<file path="src/rtl/text_line_renderer_pkg.sv">
// Shared constants and the glyph table behind tcgrom for the text line renderer.
package text_line_renderer_pkg;

  localparam int unsigned GlyphW    = 8;
  localparam int unsigned GlyphH    = 8;
  localparam int unsigned RomAw     = 9;
  localparam int unsigned RgbW      = 24;
  localparam int unsigned PipeDepth = 3;

  // Row 0 of each glyph sits in the most significant byte; bit 7 is the leftmost column.
  function automatic logic [7:0] glyph_row(input logic [5:0] code, input logic [2:0] row);
    logic [63:0] g;
    case (code)
      6'd0:    g = 64'h3C66_6E6E_6062_3C00; // @
      6'd1:    g = 64'h183C_667E_6666_6600; // A
      6'd2:    g = 64'h7C66_667C_6666_7C00; // B
      6'd3:    g = 64'h3C66_6060_6066_3C00; // C
      6'd4:    g = 64'h786C_6666_666C_7800; // D
      6'd5:    g = 64'h7E60_6078_6060_7E00; // E
      6'd6:    g = 64'h7E60_6078_6060_6000; // F
      6'd7:    g = 64'h3C66_606E_6666_3C00; // G
      6'd8:    g = 64'h6666_667E_6666_6600; // H
      6'd24:   g = 64'h6666_3C18_3C66_6600; // X
      default: g = 64'h0;
    endcase
    return g[8*(7-row) +: 8];
  endfunction

endpackage

</file>
<file path="src/rtl/tcgrom.sv">
// Character generator ROM: one glyph row per address {code, row}, registered read.
module tcgrom
  import text_line_renderer_pkg::*;
#(
  parameter int unsigned AW = RomAw
) (
  input  logic          clk,
  input  logic [AW-1:0] addr,
  output logic [7:0]    data
);

  always_ff @(posedge clk) begin
    data <= glyph_row(6'(addr[AW-1:3]), addr[2:0]);
  end

endmodule

</file>
<file path="src/rtl/text_cursor_blink.sv">
// Cursor blink phase: toggles once every 2**BLINK_DIV frame_start pulses, 0 after reset.
module text_cursor_blink #(
  parameter int unsigned BLINK_DIV = 5
) (
  input  logic clk,
  input  logic rst_n,
  input  logic frame_start,
  output logic phase
);

  logic [BLINK_DIV-1:0] cnt_q, cnt_d;
  logic                 phase_q, phase_d;

  always_comb begin
    cnt_d   = cnt_q;
    phase_d = phase_q;
    if (frame_start) begin
      cnt_d = cnt_q + 1'b1;
      if (&cnt_q) phase_d = ~phase_q;
    end
  end

  always_ff @(posedge clk or negedge rst_n) begin
    if (!rst_n) begin
      cnt_q   <= '0;
      phase_q <= 1'b0;
    end else begin
      cnt_q   <= cnt_d;
      phase_q <= phase_d;
    end
  end

  assign phase = phase_q;

endmodule

</file>
<file path="src/rtl/text_line_renderer.sv">
// Draws a line of up to MAX_CHARS scaled 8x8 glyphs over the VGA stream, 3-cycle pipeline.
// Optional blinking inverted cursor cell when the CURSOR_EN macro is defined.
module text_line_renderer
  import text_line_renderer_pkg::*;
#(
  parameter int unsigned MAX_CHARS = 16,
  parameter int unsigned CODE_W    = 6,
  parameter int unsigned BLINK_DIV = 5,
  localparam int unsigned SW       = $clog2(MAX_CHARS)
) (
  input  logic              clk,
  input  logic              rst_n,
  input  logic              enable,
  input  logic              wr_en,
  input  logic [SW-1:0]     wr_addr,
  input  logic [CODE_W-1:0] wr_code,
  input  logic [SW:0]       str_len,
  input  logic [10:0]       vga_x,
  input  logic [9:0]        vga_y,
  input  logic              vga_valid,
  input  logic [10:0]       top_left_x,
  input  logic [9:0]        top_left_y,
  input  logic [1:0]        scale_x_sh,
  input  logic [1:0]        scale_y_sh,
  input  logic [RgbW-1:0]   fg_rgb,
  input  logic [SW-1:0]     cursor_pos,
  input  logic              frame_start,
  output logic [7:0]        r,
  output logic [7:0]        g,
  output logic [7:0]        b,
  output logic              pix_valid,
  output logic              pix_hit
);

  // S0 address generation
  logic signed [11:0] dx;
  logic signed [10:0] dy;
  logic [10:0]        dx_u, sx_px;
  logic [9:0]         dy_u, sy_px;
  logic [SW:0]        len_c;
  logic [31:0]        line_w, glyph_h;
  logic [SW-1:0]      slot;
  logic               in_bounds;

  always_comb begin
    dx        = $signed({1'b0, vga_x}) - $signed({1'b0, top_left_x});
    dy        = $signed({1'b0, vga_y}) - $signed({1'b0, top_left_y});
    dx_u      = dx[10:0];
    dy_u      = dy[9:0];
    sx_px     = dx_u >> scale_x_sh;
    sy_px     = dy_u >> scale_y_sh;
    slot      = sx_px[SW+2:3];
    len_c     = (str_len > (SW+1)'(MAX_CHARS)) ? (SW+1)'(MAX_CHARS) : str_len;
    line_w    = 32'(len_c) << (3 + scale_x_sh);
    glyph_h   = 32'(GlyphH) << scale_y_sh;
    // Signed differences keep glyphs from wrapping around the screen edges.
    in_bounds = !dx[11] && !dy[10] && (32'(dx_u) < line_w) && (32'(dy_u) < glyph_h);
  end

  logic unused_bits;
  assign unused_bits = ^{sx_px[10:SW+3], sy_px[9:3]};

  logic cur_hit;
`ifdef CURSOR_EN
  logic phase;

  text_cursor_blink #(
    .BLINK_DIV(BLINK_DIV)
  ) u_blink (
    .clk        (clk),
    .rst_n      (rst_n),
    .frame_start(frame_start),
    .phase      (phase)
  );

  assign cur_hit = phase && (slot == cursor_pos) && ({1'b0, cursor_pos} < len_c);
`else
  logic unused_cursor;
  assign cur_hit       = 1'b0;
  assign unused_cursor = ^{cursor_pos, frame_start};
`endif

  // String buffer, not reset; read-first so a same-edge write is seen one pixel later.
  logic [CODE_W-1:0] str_mem [MAX_CHARS];

  always_ff @(posedge clk) begin
    if (wr_en) str_mem[wr_addr] <= wr_code;
  end

  logic [CODE_W-1:0] code_q;
  logic [2:0]        row_q, col_q, col1_q;
  logic              inb_q, inb1_q, vld_q, vld1_q, en_q, en1_q, cur_q, cur1_q;
  logic [RgbW-1:0]   fg_q, fg1_q;

  always_ff @(posedge clk or negedge rst_n) begin
    if (!rst_n) begin
      code_q <= '0;
      row_q  <= '0;
      col_q  <= '0;
      inb_q  <= 1'b0;
      vld_q  <= 1'b0;
      en_q   <= 1'b0;
      cur_q  <= 1'b0;
      fg_q   <= '0;
      col1_q <= '0;
      inb1_q <= 1'b0;
      vld1_q <= 1'b0;
      en1_q  <= 1'b0;
      cur1_q <= 1'b0;
      fg1_q  <= '0;
    end else begin
      code_q <= str_mem[slot];
      row_q  <= sy_px[2:0];
      col_q  <= sx_px[2:0];
      inb_q  <= in_bounds;
      vld_q  <= vga_valid;
      en_q   <= enable;
      cur_q  <= cur_hit;
      fg_q   <= fg_rgb;
      col1_q <= col_q;
      inb1_q <= inb_q;
      vld1_q <= vld_q;
      en1_q  <= en_q;
      cur1_q <= cur_q;
      fg1_q  <= fg_q;
    end
  end

  // S1 glyph row fetch
  logic [7:0] rom_data;

  tcgrom #(
    .AW(CODE_W + 3)
  ) u_rom (
    .clk (clk),
    .addr({code_q, row_q}),
    .data(rom_data)
  );

  // S2 pixel select and colour
  logic            pix_bit, hit;
  logic [RgbW-1:0] rgb_d;

  always_comb begin
    pix_bit = rom_data[3'd7 - col1_q] ^ cur1_q;
    hit     = inb1_q & vld1_q & pix_bit;
    rgb_d   = (hit && en1_q) ? fg1_q : '0;
  end

  always_ff @(posedge clk or negedge rst_n) begin
    if (!rst_n) begin
      r         <= '0;
      g         <= '0;
      b         <= '0;
      pix_valid <= 1'b0;
      pix_hit   <= 1'b0;
    end else begin
      r         <= rgb_d[23:16];
      g         <= rgb_d[15:8];
      b         <= rgb_d[7:0];
      pix_valid <= vld1_q;
      pix_hit   <= hit;
    end
  end

endmodule

</file>
<file path="config.mk">
export PLATFORM = asap7
export DESIGN_NAME = text_line_renderer
export DESIGN_NICKNAME = d
export VERILOG_FILES = /design/src/rtl/text_line_renderer_pkg.sv /design/src/rtl/tcgrom.sv /design/src/rtl/text_cursor_blink.sv /design/src/rtl/text_line_renderer.sv
export SDC_FILE = /design/constraint.sdc
export NUM_CORES = 1
export LEC_CHECK = 0
export ABC_CLOCK_PERIOD_IN_PS = 645
export BUFFER_PORTS_ARGS = -buffer_cell BUFx3_ASAP7_75t_R
export CAP_MARGIN = 30
export CORE_ASPECT_RATIO = 2
export CORE_UTILIZATION = 57
export CORNER = BC
export CTS_CLUSTER_DIAMETER = 25
export CTS_CLUSTER_SIZE = 10
export DETAILED_ROUTE_END_ITERATION = 10
export GPL_TIMING_DRIVEN = 0
export PLACE_DENSITY = 0.79
export SLEW_MARGIN = 20
export SYNTH_ARGS = -nofsm -noshare
export SYNTH_HDL_FRONTEND = slang
export SYNTH_SLANG_ARGS = --single-unit
</file>
<file path="constraint.sdc">
# times in ps, capacitances in fF
create_clock -name clk -period 645 [get_ports clk]
set_input_delay 32.25 -clock clk [delete_from_list [all_inputs] [get_ports clk]]
set_output_delay 32.25 -clock clk [all_outputs]
set_load 3 [all_outputs]
</file>
==> flow_results.xml, run 1 <==
<?xml version="1.0" encoding="UTF-8"?>
<metrics>
  <group name="detailed_routing">
    <metric name="wire_per_inst" unit="um">2.07</metric>
    <metric name="amount_of_wire_on_m3_after_detailed_routing" unit="mm">2.07</metric>
    <metric name="avgViaCountPerCell" unit="">6.84</metric>
    <metric name="routed_wire_length" unit="mm">3.41</metric>
    <metric name="drc" unit="">0</metric>
    <metric name="m4WireLength" unit="um">225</metric>
    <metric name="routed-via-count" unit="">11300</metric>
    <metric name="postRouteAntennaNets" unit="">0</metric>
    <metric name="drt_first_pass_iters" unit="">4</metric>
    <metric name="drt_iter0_drc" unit="">269</metric>
    <metric name="m2_length" unit="um">966</metric>
  </group>
  <group name="floorplan">
    <metric name="std_cell_rows" unit="">86</metric>
    <metric name="i_o_pins" unit="">121</metric>
    <metric name="horizontal_die_dimension" unit="um">13.8</metric>
    <metric name="dieArea" unit="sq um">352</metric>
    <metric name="initial_utilization" unit="%">58.1</metric>
    <metric name="die_y" unit="um">25.5</metric>
    <metric name="core_area" unit="sq um">272</metric>
  </group>
  <group name="cts">
    <metric name="clock_tree.root_cell" unit="">BUFx8_ASAP7_75t_R</metric>
    <metric name="cts_made_buffers" unit="">17</metric>
    <metric name="clkSlewWorstSetupHoldPaths" unit="ps">15</metric>
    <metric name="cts.repair_timing.setup_buffer_count" unit="">0</metric>
    <metric name="tritoncts" unit="">built</metric>
    <metric name="clockBufferDepth" unit="">2</metric>
    <metric name="htree_levels" unit="">4</metric>
    <metric name="clkSinkCount" unit="">197</metric>
    <metric name="clock_latency" unit="ps">63</metric>
  </group>
  <group name="timing">
    <metric name="worst-slew-pin-transition" unit="ps">86.7</metric>
    <metric name="setup_tns" unit="ps">0</metric>
    <metric name="timing_hold_violations_final" unit="">0</metric>
    <metric name="minimum_hold_slack" unit="ps">1.19</metric>
    <metric name="setup_repair_after_global_routing_missed_its_margin" unit="">no</metric>
    <metric name="skew" unit="ps">7.34</metric>
    <metric name="max_freq" unit="MHz">3400</metric>
    <metric name="fin_crit" unit="ps">294</metric>
    <metric name="setup_violations" unit="">0</metric>
    <metric name="setup_ws" unit="ps">351</metric>
    <metric name="final-max-slew-violation-count" unit="">0</metric>
    <metric name="final_period_utilization" unit="%">45.6</metric>
    <metric name="max-slew-margin-rel" unit="%">72.9</metric>
  </group>
  <group name="final_layout">
    <metric name="layout_common_cells" unit="">142 x INVx1_ASAP7_75t_R, 142 x BUFx2_ASAP7_75t_R, 123 x BUFx3_ASAP7_75t_R</metric>
    <metric name="ant_diodes" unit="">0</metric>
    <metric name="layout.nets" unit="">1559</metric>
    <metric name="final_core_utilization" unit="%">70.6</metric>
    <metric name="area_growth_synth_to_finish" unit="%">21.6</metric>
    <metric name="drive_gt1_share" unit="%">36.3</metric>
  </group>
  <group name="place">
    <metric name="dp_slack" unit="ps">297</metric>
    <metric name="port_buffers" unit="">112</metric>
    <metric name="gp_congestion" unit="">0.695</metric>
    <metric name="detailedPlacementHpwl" unit="mm">2.67</metric>
  </group>
  <group name="power_and_ir_drop">
    <metric name="pwr_density_cell" unit="nW/um^2">8030</metric>
    <metric name="worst_ir_drop_vdd" unit="mV">3.67</metric>
    <metric name="power.total" unit="W">0.00154</metric>
    <metric name="cellLeakagePower" unit="nW">108</metric>
  </group>
  <group name="global_route">
    <metric name="grt_max_degree" unit="">51</metric>
    <metric name="remaining_overflow_grt" unit="">0</metric>
    <metric name="grt_pass1_wl" unit="mm">5.34</metric>
    <metric name="grt_usage" unit="%">12.0</metric>
    <metric name="first_global_vias" unit="">10900</metric>
  </group>
  <group name="synthesis">
    <metric name="post_synth_inst_count" unit="">1144</metric>
    <metric name="ys_ff_latch" unit="">197</metric>
    <metric name="avgSynthCellArea" unit="sq um">0.138</metric>
    <metric name="combinational_family_with_the_most_area_after_synthesis" unit="">simple AND/OR/NAND/NOR gates</metric>
    <metric name="yosys_warnings" unit="">1</metric>
    <metric name="synth_cell_types" unit="">52</metric>
    <metric name="synth_compound_gate_area_share" unit="%">22.5</metric>
    <metric name="syn-cell-area" unit="sq um">158</metric>
    <metric name="yosys.area_share.xor_xnor" unit="%">2.95</metric>
    <metric name="synth-adder-area-share" unit="%">1.17</metric>
    <metric name="synth-async-reset-ratio" unit="%">48.2</metric>
    <metric name="synth.yosys.seq_area_share" unit="%">41.6</metric>
    <metric name="yosys.area_share.simple" unit="%">23.1</metric>
    <metric name="ys_dominant_reg_cell" unit="">DFFHQNx1_ASAP7_75t_R</metric>
  </group>
  <group name="outcome">
    <metric name="status" unit="">completed</metric>
  </group>
  <group name="setup_path">
    <metric name="critical_path.cell_chain" unit="">BUFx3 -&gt; INVx1 -&gt; AND2x2 -&gt; FAx1 -&gt; OR2x2 -&gt; AO21x1 -&gt; AO221x2 -&gt; AO21x2 -&gt; AO21x1 -&gt; BUFx6f -&gt; BUFx6f -&gt; NAND3x1 -&gt; AND4x1 -&gt; OR4x1 -&gt; AND4x2</metric>
    <metric name="critical_path.slowest_cell" unit="">AO221x2_ASAP7_75t_R</metric>
    <metric name="crit_fanout" unit="">10</metric>
    <metric name="crit_required" unit="ps">685</metric>
    <metric name="cp_arrival" unit="ps">334</metric>
    <metric name="cp_slowest_stage_delay" unit="ps">32</metric>
    <metric name="reg2reg_depth" unit="">7</metric>
    <metric name="worstSetupStartpointType" unit="">input pin</metric>
    <metric name="crit_path_end_kind" unit="">flip-flop</metric>
    <metric name="setup.worst_path.class" unit="">in2reg</metric>
  </group>
  <group name="job">
    <metric name="max_cap_viol_count" unit="">0</metric>
  </group>
  <group name="worst_hold_path">
    <metric name="whs_path_depth" unit="">3</metric>
    <metric name="min-delay-path-class" unit="">in2reg</metric>
  </group>
</metrics>
-- layer usage --
layer	track usage, %	vias to the layer above	share of wire (%)
M4	2.59	74	6.6
M7	0.209	-	0.18
M6	0.0179	2	0
M2	19.5	6195	28
M5	4.07	2	4.0
M3	30.9	513	61
M1	-	4477	-
-- synth_stat cells, drive strengths merged, types with 4 or more instances --
cell	count	area, sq um
OR2	14	1.22
AOI221	26	5.31
OR3	18	1.57
AO21	115	10.1
INV	144	6.33
NAND2	91	8.02
AND2	31	2.83
MAJ	11	1.44
BUF	76	7.30
NAND3	27	4.33
AND4	41	4.27
OA211	27	3.15
DFFHQN	102	29.7
AO32	5	0.583
XOR2	11	1.76
DFFASRHQN	95	36.0
OR4	26	2.65
OAI21	7	0.816
NOR2	70	6.12
AO221	14	2.08
XNOR2	18	2.90
OA21	84	8.57
AND5	4	0.467
AND3	50	4.37
AO22	5	0.671
-- per-stage QoR --
step,cells,cell area (sq um)
5_1_grt,1647,192
4_1_cts,1647,192
2_1_floorplan,1238,162
3_5_place_dp,1523,177
6_report,1647,192
3_3_place_gp,1522,177
-- logic make-up (layout without fill, tap and decap cells) --
group | after synthesis | after routing
other | 1 | 95
adders and majority gates | 13 | 13
DFF | 197 | 197
AOI/OAI and AO/OA | 307 | 307
buffers and inverters | 220 | 457
xor gates and xnor gates | 29 | 29
and+or+nand+nor | 377 | 377
-- timing repair --
action,in CTS,in global routing
gates resized for setup,0,0
hold buffers,92,0
endpoints found under the hold margin,106,0
-- where the power goes --
group	total, W	internal (W)	switching (W)
registers	0.000566	0.000511	0.0000555
logic	0.000499	0.000263	0.000236
clock network	0.000478	0.000261	0.000217
total	0.00154	0.00103	0.000509
-- final timing paths --
kind                                startpoint                      end  slack [ps]
setup / recovery                      vga_x[0]      code_q[2]$_DFF_PN0_         351
hold / removal                      wr_code[4]  str_mem[7][4]$_DFFE_PP_           1
setup reg to reg           col1_q[2]$_DFF_PN0_           g[4]$_DFF_PN0_         411
hold reg to reg                inb_q$_DFF_PN0_         inb1_q$_DFF_PN0_          26
max in group asynchronous                rst_n       fg_q[22]$_DFF_PN0_         569
min in group asynchronous                rst_n      fg1_q[22]$_DFF_PN0_          10
-- state kept, by name, summed over array words and instances (netlist names) --
| signal | cells |
|---|---|
| b | 8 |
| code_q | 6 |
| col1_q | 3 |
| col_q | 3 |
| en1_q | 1 |
| en_q | 1 |
| fg1_q | 24 |
| fg_q | 24 |
| g | 8 |
| inb1_q | 1 |
| inb_q | 1 |
| pix_hit | 1 |
| pix_valid | 1 |
| r | 8 |
| row_q | 3 |
| str_mem | 96 |
| u_rom.data | 6 |
| vld1_q | 1 |
| vld_q | 1 |
-- area by class of cell --
cell class	instances	area (sq um)
clock inverters	14	2.83
tie cells	95	4.16
clock buffers	18	5.38
multi-input cells	726	78.6
repair buffers	205	16.8
plain buffers	76	7.30
flip-flops and latches	197	65.8
inverters	144	6.33
well taps	172	5.02
fillers	1334	79.9
-- critical path, delay by kind of cell --
family,cells,cell delay [ps]
buffers and inverters,4,60
AOI/OAI and AO/OA,4,93
and+or+nand+nor,6,121
adders and majority gates,1,20
Note: power is estimated with default switching activity, not from simulation.
==> run 2: changes to the inputs <==
--- a/config.mk
+++ b/config.mk
@@ -5,17 +5,17 @@
 export SDC_FILE = /design/constraint.sdc
 export NUM_CORES = 1
 export LEC_CHECK = 0
-export ABC_CLOCK_PERIOD_IN_PS = 645
+export ABC_CLOCK_PERIOD_IN_PS = 249
 export BUFFER_PORTS_ARGS = -buffer_cell BUFx3_ASAP7_75t_R
 export CAP_MARGIN = 30
 export CORE_ASPECT_RATIO = 2
-export CORE_UTILIZATION = 57
+export CORE_UTILIZATION = 54
 export CORNER = BC
 export CTS_CLUSTER_DIAMETER = 25
 export CTS_CLUSTER_SIZE = 10
 export DETAILED_ROUTE_END_ITERATION = 10
 export GPL_TIMING_DRIVEN = 0
-export PLACE_DENSITY = 0.79
+export PLACE_DENSITY = 0.78
 export SLEW_MARGIN = 20
 export SYNTH_ARGS = -nofsm -noshare
 export SYNTH_HDL_FRONTEND = slang
==> constraint.sdc (replaced) <==
# times in ps, capacitances in fF
create_clock -name clk -period 249 [get_ports clk]
set_input_delay 12.45 -clock clk [delete_from_list [all_inputs] [get_ports clk]]
set_output_delay 12.45 -clock clk [all_outputs]
set_load 3 [all_outputs]
==> run 2 against run 1 <==
  * The run now ends with setup timing unresolved
  * Clock skew grew 2.4 ps
  * Core utilization rose by 0.32 points
  * Flip-flop and latch count did not move
  * Total power rose to 2.7 times the previous value
  * Register-to-register slack worse by 390 ps
  * Die area grew 4.9%
  * Worst hold slack worse by 0.72 ps
  * Count of clock-buffer cells in the layout decreased by 1
==> flow_results.xml, run 2 (same netlist as run 1, synthesis figures left out) <==
<?xml version="1.0" encoding="UTF-8"?>
<metrics>
  <group name="outcome">
    <metric name="status" unit="">finished, violations left</metric>
    <metric name="failed_checks" unit="">setup timing</metric>
  </group>
  <group name="setup_path">
    <metric name="crit-reg2reg-capture" unit="">g[0]$_DFF_PN0_</metric>
    <metric name="cp_arrival" unit="ps">300</metric>
    <metric name="crit_required" unit="ps">289</metric>
    <metric name="critical_path.cell_chain" unit="">BUFx12f -&gt; INVx8 -&gt; AND2x4 -&gt; FAx1 -&gt; AND2x2 -&gt; AO221x2 -&gt; AO21x2 -&gt; AO31x2 -&gt; OA22x2 -&gt; BUFx12f -&gt; BUFx12f -&gt; NAND3x1 -&gt; AND4x1 -&gt; OR4x1 -&gt; AND4x2</metric>
    <metric name="cp_slowest_stage_delay" unit="ps">31</metric>
    <metric name="setup.reg_to_reg.worst_slack" unit="ps">17</metric>
    <metric name="worstSetupStartpointType" unit="">input pin</metric>
    <metric name="setup.worst_path.class" unit="">in2reg</metric>
    <metric name="worst_path_most_repeated_cell" unit="">BUFx12f_ASAP7_75t_R</metric>
    <metric name="crit_fanout" unit="">11</metric>
    <metric name="reg2reg_depth" unit="">7</metric>
    <metric name="crit_path_end_kind" unit="">flip-flop</metric>
    <metric name="critical_path.slowest_cell" unit="">AO221x2_ASAP7_75t_R</metric>
    <metric name="worstReg2RegStart" unit="">col1_q[2]$_DFF_PN0_</metric>
    <metric name="worst_setup_path_startpoint" unit="">vga_x[0]</metric>
  </group>
  <group name="cts">
    <metric name="clock_latency" unit="ps">65</metric>
    <metric name="clock_tree.root_cell" unit="">BUFx8_ASAP7_75t_R</metric>
    <metric name="clkSlewWorstSetupHoldPaths" unit="ps">14</metric>
    <metric name="tritoncts" unit="">built</metric>
    <metric name="clockBufferDepth" unit="">2</metric>
    <metric name="htree_levels" unit="">4</metric>
    <metric name="cts_made_buffers" unit="">17</metric>
    <metric name="clkSinkCount" unit="">197</metric>
  </group>
  <group name="final_layout">
    <metric name="biggestRegsByFlops" unit="">str_mem: 96 flops, fg1_q: 24 flops, fg_q: 24 flops</metric>
    <metric name="drive_gt1_share" unit="%">41.8</metric>
    <metric name="layout_common_cells" unit="">232 x BUFx2_ASAP7_75t_R, 141 x INVx1_ASAP7_75t_R, 126 x BUFx3_ASAP7_75t_R</metric>
    <metric name="max_ffs_per_register" unit="">96</metric>
    <metric name="final_core_utilization" unit="%">71.0</metric>
    <metric name="area_growth_synth_to_finish" unit="%">29.9</metric>
    <metric name="ant_diodes" unit="">0</metric>
    <metric name="register_with_the_most_flip_flops" unit="">str_mem</metric>
    <metric name="layout.nets" unit="">1667</metric>
    <metric name="layout_commonest_cell" unit="">BUFx2_ASAP7_75t_R</metric>
  </group>
  <group name="timing">
    <metric name="fin_crit" unit="ps">260</metric>
    <metric name="setup_tns" unit="ps">-56.2</metric>
    <metric name="setup_repair_after_global_routing_missed_its_margin" unit="">yes</metric>
    <metric name="final_period_utilization" unit="%">104</metric>
    <metric name="final-max-slew-violation-count" unit="">0</metric>
    <metric name="max-slew-margin-rel" unit="%">77.3</metric>
    <metric name="worst-slew-pin-transition" unit="ps">72.7</metric>
    <metric name="max_freq" unit="MHz">3850</metric>
    <metric name="timing_hold_violations_final" unit="">0</metric>
    <metric name="setup_violations" unit="">6</metric>
    <metric name="skew" unit="ps">9.78</metric>
    <metric name="setup_ws" unit="ps">-11.0</metric>
  </group>
  <group name="floorplan">
    <metric name="horizontal_die_dimension" unit="um">14.1</metric>
    <metric name="core_area" unit="sq um">289</metric>
    <metric name="die_y" unit="um">26.2</metric>
    <metric name="dieArea" unit="sq um">369</metric>
    <metric name="std_cell_rows" unit="">89</metric>
    <metric name="i_o_pins" unit="">121</metric>
    <metric name="initial_utilization" unit="%">54.6</metric>
  </group>
  <group name="detailed_routing">
    <metric name="routed_wire_length" unit="mm">3.67</metric>
    <metric name="avgViaCountPerCell" unit="">6.81</metric>
    <metric name="drt_iter0_drc" unit="">272</metric>
    <metric name="routed-via-count" unit="">12000</metric>
    <metric name="wire_per_inst" unit="um">2.08</metric>
    <metric name="drt_first_pass_iters" unit="">4</metric>
    <metric name="postRouteAntennaNets" unit="">0</metric>
    <metric name="drc" unit="">0</metric>
  </group>
  <group name="worst_hold_path">
    <metric name="min-delay-path-class" unit="">in2reg</metric>
    <metric name="whs_path_depth" unit="">5</metric>
    <metric name="hold_path_startpoint" unit="">wr_addr[3]</metric>
    <metric name="min_to" unit="">str_mem[4][1]$_DFFE_PP_</metric>
  </group>
  <group name="power_and_ir_drop">
    <metric name="worst_ir_drop_vdd" unit="mV">8.15</metric>
    <metric name="pwr_density_cell" unit="nW/um^2">20400</metric>
    <metric name="cellLeakagePower" unit="nW">119</metric>
  </group>
  <group name="global_route">
    <metric name="grt_max_degree" unit="">40</metric>
    <metric name="grt_usage" unit="%">12.3</metric>
    <metric name="first_global_vias" unit="">12000</metric>
    <metric name="grt_pass1_wl" unit="mm">5.78</metric>
    <metric name="remaining_overflow_grt" unit="">0</metric>
  </group>
  <group name="place">
    <metric name="port_buffers" unit="">112</metric>
    <metric name="detailedPlacementHpwl" unit="mm">2.56</metric>
    <metric name="gp_congestion" unit="">0.666</metric>
  </group>
  <group name="job">
    <metric name="max_cap_viol_count" unit="">0</metric>
  </group>
</metrics>
==> run 2: final cells by class <==
cell class | instances | area (sq um)
inverter | 144 | 6.43
tap | 178 | 5.19
tie | 95 | 4.16
multi-input combinational | 726 | 80.3
timing repair buffer | 313 | 25.8
buffer | 76 | 8.18
fill | 1342 | 84.0
clock buffer | 17 | 5.31
clock inverter | 15 | 4.23
sequential | 197 | 65.8
==> run 2: worst max-delay path by stage <==
stage	slack (ps)	depth (start not counted)	to
2_1_floorplan	-32	14	code_q[4]$_DFF_PN0_
3_3_place_gp	-83	15	code_q[3]$_DFF_PN0_
3_5_place_dp	-85	15	code_q[3]$_DFF_PN0_
4_1_cts	-11	16	code_q[5]$_DFF_PN0_
5_1_grt	-14	15	code_q[5]$_DFF_PN0_
6_report	-11	15	code_q[5]$_DFF_PN0_
==> run 2: worst max-delay path, delay by kind of cell <==
family	cells	cell delay (ps)
buffers and inverters	4	51
and+or+nand+nor	6	117
adders and majority gates	1	18
AOI/OAI and AO/OA	4	91
==> run 2: stage by stage <==
step / cells / total power [W] / setup WS, ps / hold slack (ps) / area [sq um]
finish: 1761 / 0.00419 / -11.0 / 0.477 / 205
global route: 1761 / 0.00429 / -14.4 / 0.313 / 205
CTS: 1757 / 0.00416 / -11.1 / 0.394 / 204
detailed placement: 1530 / 0.00277 / -84.5 / 12.7 / 180
global placement: 1528 / 0.00275 / -83.3 / 12.7 / 179
floorplan: 1238 / 0.00257 / -32.4 / -4.45 / 164
==> run 2: what timing repair did <==
item,in CTS,in global routing
endpoints found under the hold margin,161,3
pin swaps,20,10
endpoints found under the setup margin,6,6
setup buffers,4,3
hold buffers,184,1
gates resized for setup,24,8
cloned,7,0
==> run 2: report_power, final <==
part	switching [W]	internal, W
combinational	0.000652	0.000756
sequential	0.000146	0.00132
clock	0.000623	0.000694
total	0.00142	0.00277
==> run 2: per-layer routing <==
metal / vias up / wire [um] / GRT usage (%)
M3: 627 / 2190 / 30.8
M6: 2 / 0 / 0
M5: 2 / 161 / 3.98
M7: - / 1 / 0
M2: 6534 / 1090 / 21.7
M1: 4681 / - / -
M4: 141 / 236 / 2.31
==> run 3: changes to the inputs <==
--- a/config.mk
+++ b/config.mk
@@ -6,14 +6,14 @@
 export NUM_CORES = 1
 export LEC_CHECK = 0
 export ABC_CLOCK_PERIOD_IN_PS = 249
-export BUFFER_PORTS_ARGS = -buffer_cell BUFx3_ASAP7_75t_R
 export CAP_MARGIN = 30
 export CORE_ASPECT_RATIO = 2
-export CORE_UTILIZATION = 54
+export CORE_UTILIZATION = 57
 export CORNER = BC
 export CTS_CLUSTER_DIAMETER = 25
 export CTS_CLUSTER_SIZE = 10
 export DETAILED_ROUTE_END_ITERATION = 10
+export DONT_BUFFER_PORTS = 1
 export GPL_TIMING_DRIVEN = 0
 export PLACE_DENSITY = 0.78
 export SLEW_MARGIN = 20
==> run 3 against run 2 <==
  * The run still ends with setup timing unresolved
  * Clock skew down 2.4 ps
  * Via count down 2.2%
  * Critical path depth unchanged
  * Register-to-register slack about the same
  * Final area down 5.4%
  * Worst setup slack better by 11 ps
==> flow_results.xml, run 3 (same netlist as run 1, synthesis figures left out) <==
<?xml version="1.0" encoding="UTF-8"?>
<metrics>
  <group name="timing">
    <metric name="worst-slew-pin-transition" unit="ps">174</metric>
    <metric name="setup_repair_after_global_routing_missed_its_margin" unit="">yes</metric>
    <metric name="minimum_hold_slack" unit="ps">1.67</metric>
    <metric name="skew" unit="ps">7.39</metric>
    <metric name="timing_hold_violations_final" unit="">0</metric>
    <metric name="setup_ws" unit="ps">-0.0455</metric>
    <metric name="setup_violations" unit="">1</metric>
    <metric name="final_period_utilization" unit="%">100</metric>
    <metric name="final-max-slew-violation-count" unit="">0</metric>
    <metric name="fin_crit" unit="ps">249</metric>
    <metric name="max-slew-margin-rel" unit="%">45.5</metric>
    <metric name="max_freq" unit="MHz">4020</metric>
  </group>
  <group name="global_route">
    <metric name="grt_max_degree" unit="">96</metric>
    <metric name="remaining_overflow_grt" unit="">0</metric>
    <metric name="first_global_vias" unit="">11300</metric>
    <metric name="grt_pass1_wl" unit="mm">5.55</metric>
    <metric name="grt_usage" unit="%">12.5</metric>
  </group>
  <group name="cts">
    <metric name="cts_made_buffers" unit="">17</metric>
    <metric name="clkSinkCount" unit="">197</metric>
    <metric name="tritoncts" unit="">built</metric>
    <metric name="htree_levels" unit="">4</metric>
    <metric name="clock_tree.root_cell" unit="">BUFx8_ASAP7_75t_R</metric>
    <metric name="clockBufferDepth" unit="">2</metric>
    <metric name="clock_latency" unit="ps">63</metric>
    <metric name="clkSlewWorstSetupHoldPaths" unit="ps">14</metric>
  </group>
  <group name="floorplan">
    <metric name="initial_utilization" unit="%">58.1</metric>
    <metric name="i_o_pins" unit="">121</metric>
    <metric name="std_cell_rows" unit="">86</metric>
    <metric name="dieArea" unit="sq um">352</metric>
    <metric name="horizontal_die_dimension" unit="um">13.8</metric>
    <metric name="die_y" unit="um">25.5</metric>
    <metric name="core_area" unit="sq um">272</metric>
  </group>
  <group name="setup_path">
    <metric name="worst_setup_path_startpoint" unit="">vga_x[0]</metric>
    <metric name="crit_required" unit="ps">291</metric>
    <metric name="timing.critical_path.max_delay_family" unit="">simple AND/OR/NAND/NOR gates</metric>
    <metric name="setup.worst_path.class" unit="">in2reg</metric>
    <metric name="critical_path.slowest_cell" unit="">AND4x2_ASAP7_75t_R</metric>
    <metric name="cp_slowest_stage_delay" unit="ps">28</metric>
    <metric name="worst-path-buf-inv" unit="">4</metric>
    <metric name="crit_path_end_kind" unit="">flip-flop</metric>
    <metric name="worstSetupStartpointType" unit="">input pin</metric>
    <metric name="worstReg2RegStart" unit="">col1_q[2]$_DFF_PN0_</metric>
    <metric name="worst_path_most_repeated_cell" unit="">AO21x1_ASAP7_75t_R</metric>
    <metric name="setup.reg_to_reg.worst_slack" unit="ps">16</metric>
    <metric name="critical_path.cell_chain" unit="">INVx8 -&gt; AND2x4 -&gt; FAx1 -&gt; OR2x2 -&gt; AO21x1 -&gt; AO221x2 -&gt; BUFx3 -&gt; NAND3x2 -&gt; AO21x1 -&gt; BUFx6f -&gt; BUFx4f -&gt; AND3x1 -&gt; AOI221x1 -&gt; OR4x1 -&gt; AND4x2</metric>
    <metric name="cp_arrival" unit="ps">291</metric>
    <metric name="crit_fanout" unit="">10</metric>
  </group>
  <group name="final_layout">
    <metric name="biggestRegsByFlops" unit="">str_mem: 96 flops, fg1_q: 24 flops, fg_q: 24 flops</metric>
    <metric name="drive_gt1_share" unit="%">38.7</metric>
    <metric name="max_ffs_per_register" unit="">96</metric>
    <metric name="final_core_utilization" unit="%">71.4</metric>
    <metric name="area_growth_synth_to_finish" unit="%">22.9</metric>
    <metric name="fillerInstances" unit="">1298</metric>
    <metric name="multiInputGateArea" unit="sq um">80.3</metric>
    <metric name="layout_commonest_cell" unit="">BUFx2_ASAP7_75t_R</metric>
    <metric name="finalNonFillerCells" unit="">1681</metric>
    <metric name="register_with_the_most_flip_flops" unit="">str_mem</metric>
    <metric name="ant_diodes" unit="">0</metric>
    <metric name="ff_latch_area" unit="sq um">65.8</metric>
    <metric name="layout.nets" unit="">1594</metric>
    <metric name="layout_common_cells" unit="">281 x BUFx2_ASAP7_75t_R, 141 x INVx1_ASAP7_75t_R, 114 x AO21x1_ASAP7_75t_R</metric>
  </group>
  <group name="place">
    <metric name="detailedPlacementHpwl" unit="mm">2.46</metric>
    <metric name="dp_slack" unit="ps">-63.1</metric>
    <metric name="gp_congestion" unit="">0.607</metric>
    <metric name="port_buffers" unit="">0</metric>
    <metric name="dpl.cell_count" unit="">1410</metric>
  </group>
  <group name="power_and_ir_drop">
    <metric name="worst_ir_drop_vdd" unit="mV">7.77</metric>
    <metric name="power.total" unit="W">0.00402</metric>
    <metric name="cellLeakagePower" unit="nW">109</metric>
    <metric name="pwr_density_cell" unit="nW/um^2">20700</metric>
  </group>
  <group name="outcome">
    <metric name="failed_checks" unit="">setup timing</metric>
    <metric name="status" unit="">finished, violations left</metric>
  </group>
  <group name="detailed_routing">
    <metric name="wire_per_inst" unit="um">2.14</metric>
    <metric name="drt_first_pass_iters" unit="">6</metric>
    <metric name="avgViaCountPerCell" unit="">6.97</metric>
    <metric name="routed_wire_length" unit="mm">3.59</metric>
    <metric name="drt_iter0_drc" unit="">247</metric>
    <metric name="drc" unit="">0</metric>
    <metric name="routed-via-count" unit="">11700</metric>
    <metric name="postRouteAntennaNets" unit="">0</metric>
  </group>
  <group name="worst_hold_path">
    <metric name="min-delay-path-class" unit="">in2reg</metric>
    <metric name="hold_path_startpoint" unit="">wr_code[5]</metric>
  </group>
  <group name="job">
    <metric name="max_cap_viol_count" unit="">0</metric>
  </group>
</metrics>
-- run 3: per-stage QoR --
stage / setup TNS [ps] / cell area [sq um]
2_1_floorplan: -200 / 164
3_3_place_gp: -375 / 169
3_5_place_dp: -381 / 169
4_1_cts: -1.46 / 193
5_1_grt: -2.51 / 194
6_report: -0.0455 / 194
-- run 3: final cells by class --
cell class	count	share of cell area, %
Multi-Input combinational cell	726	41.3
Sequential cell	197	33.8
Timing Repair Buffer	240	9.14
Buffer	76	3.95
Inverter	144	3.31
Clock buffer	20	2.98
Tap cell	172	2.58
Tie cell	95	2.14
Clock inverter	11	0.743
-- run 3: worst paths after layout --
| check | end | depth (start not counted) |
|---|---|---|
| max | code_q[5]$_DFF_PN0_ | 15 |
| min | str_mem[7][5]$_DFFE_PP_ | 4 |
| max reg2reg | b[5]$_DFF_PN0_ | 7 |
| min reg2reg | en1_q$_DFF_PN0_ | 1 |
| max in group asynchronous | code_q[5]$_DFF_PN0_ | 5 |
| min in group asynchronous | r[2]$_DFF_PN0_ | 5 |
-- run 3: tightest hold or removal path: stages --
cell and delay [ps]:
BUFx2_ASAP7_75t_R 11, BUFx2_ASAP7_75t_R 15, BUFx2_ASAP7_75t_R 19, AO21x1_ASAP7_75t_R 18
-- run 3: repair_timing --
action                                  4_1_cts  5_1_grt
hold buffers                                233        3
pin swaps                                     0        4
setup buffers                                 0        3
cloned                                        0        1
hold endpoints to repair                    224        7
endpoints found under the setup margin        4        6
-- run 3: metal layers --
layer	part of all wire, %	global-route usage [%]	up-vias	wire, um
M7	0	0	-	0
M6	0.028	0	0	1
M5	5.7	5.13	2	203
M4	6.8	2.91	130	243
M3	58	30.3	682	2090
M2	29	21.7	6372	1060
M1	-	-	4536	-
-- run 3: power breakdown --
| part | internal, W | switching (W) |
|---|---|---|
| combinational | 0.000719 | 0.000627 |
| clock | 0.000694 | 0.000511 |
| sequential | 0.00132 | 0.000149 |
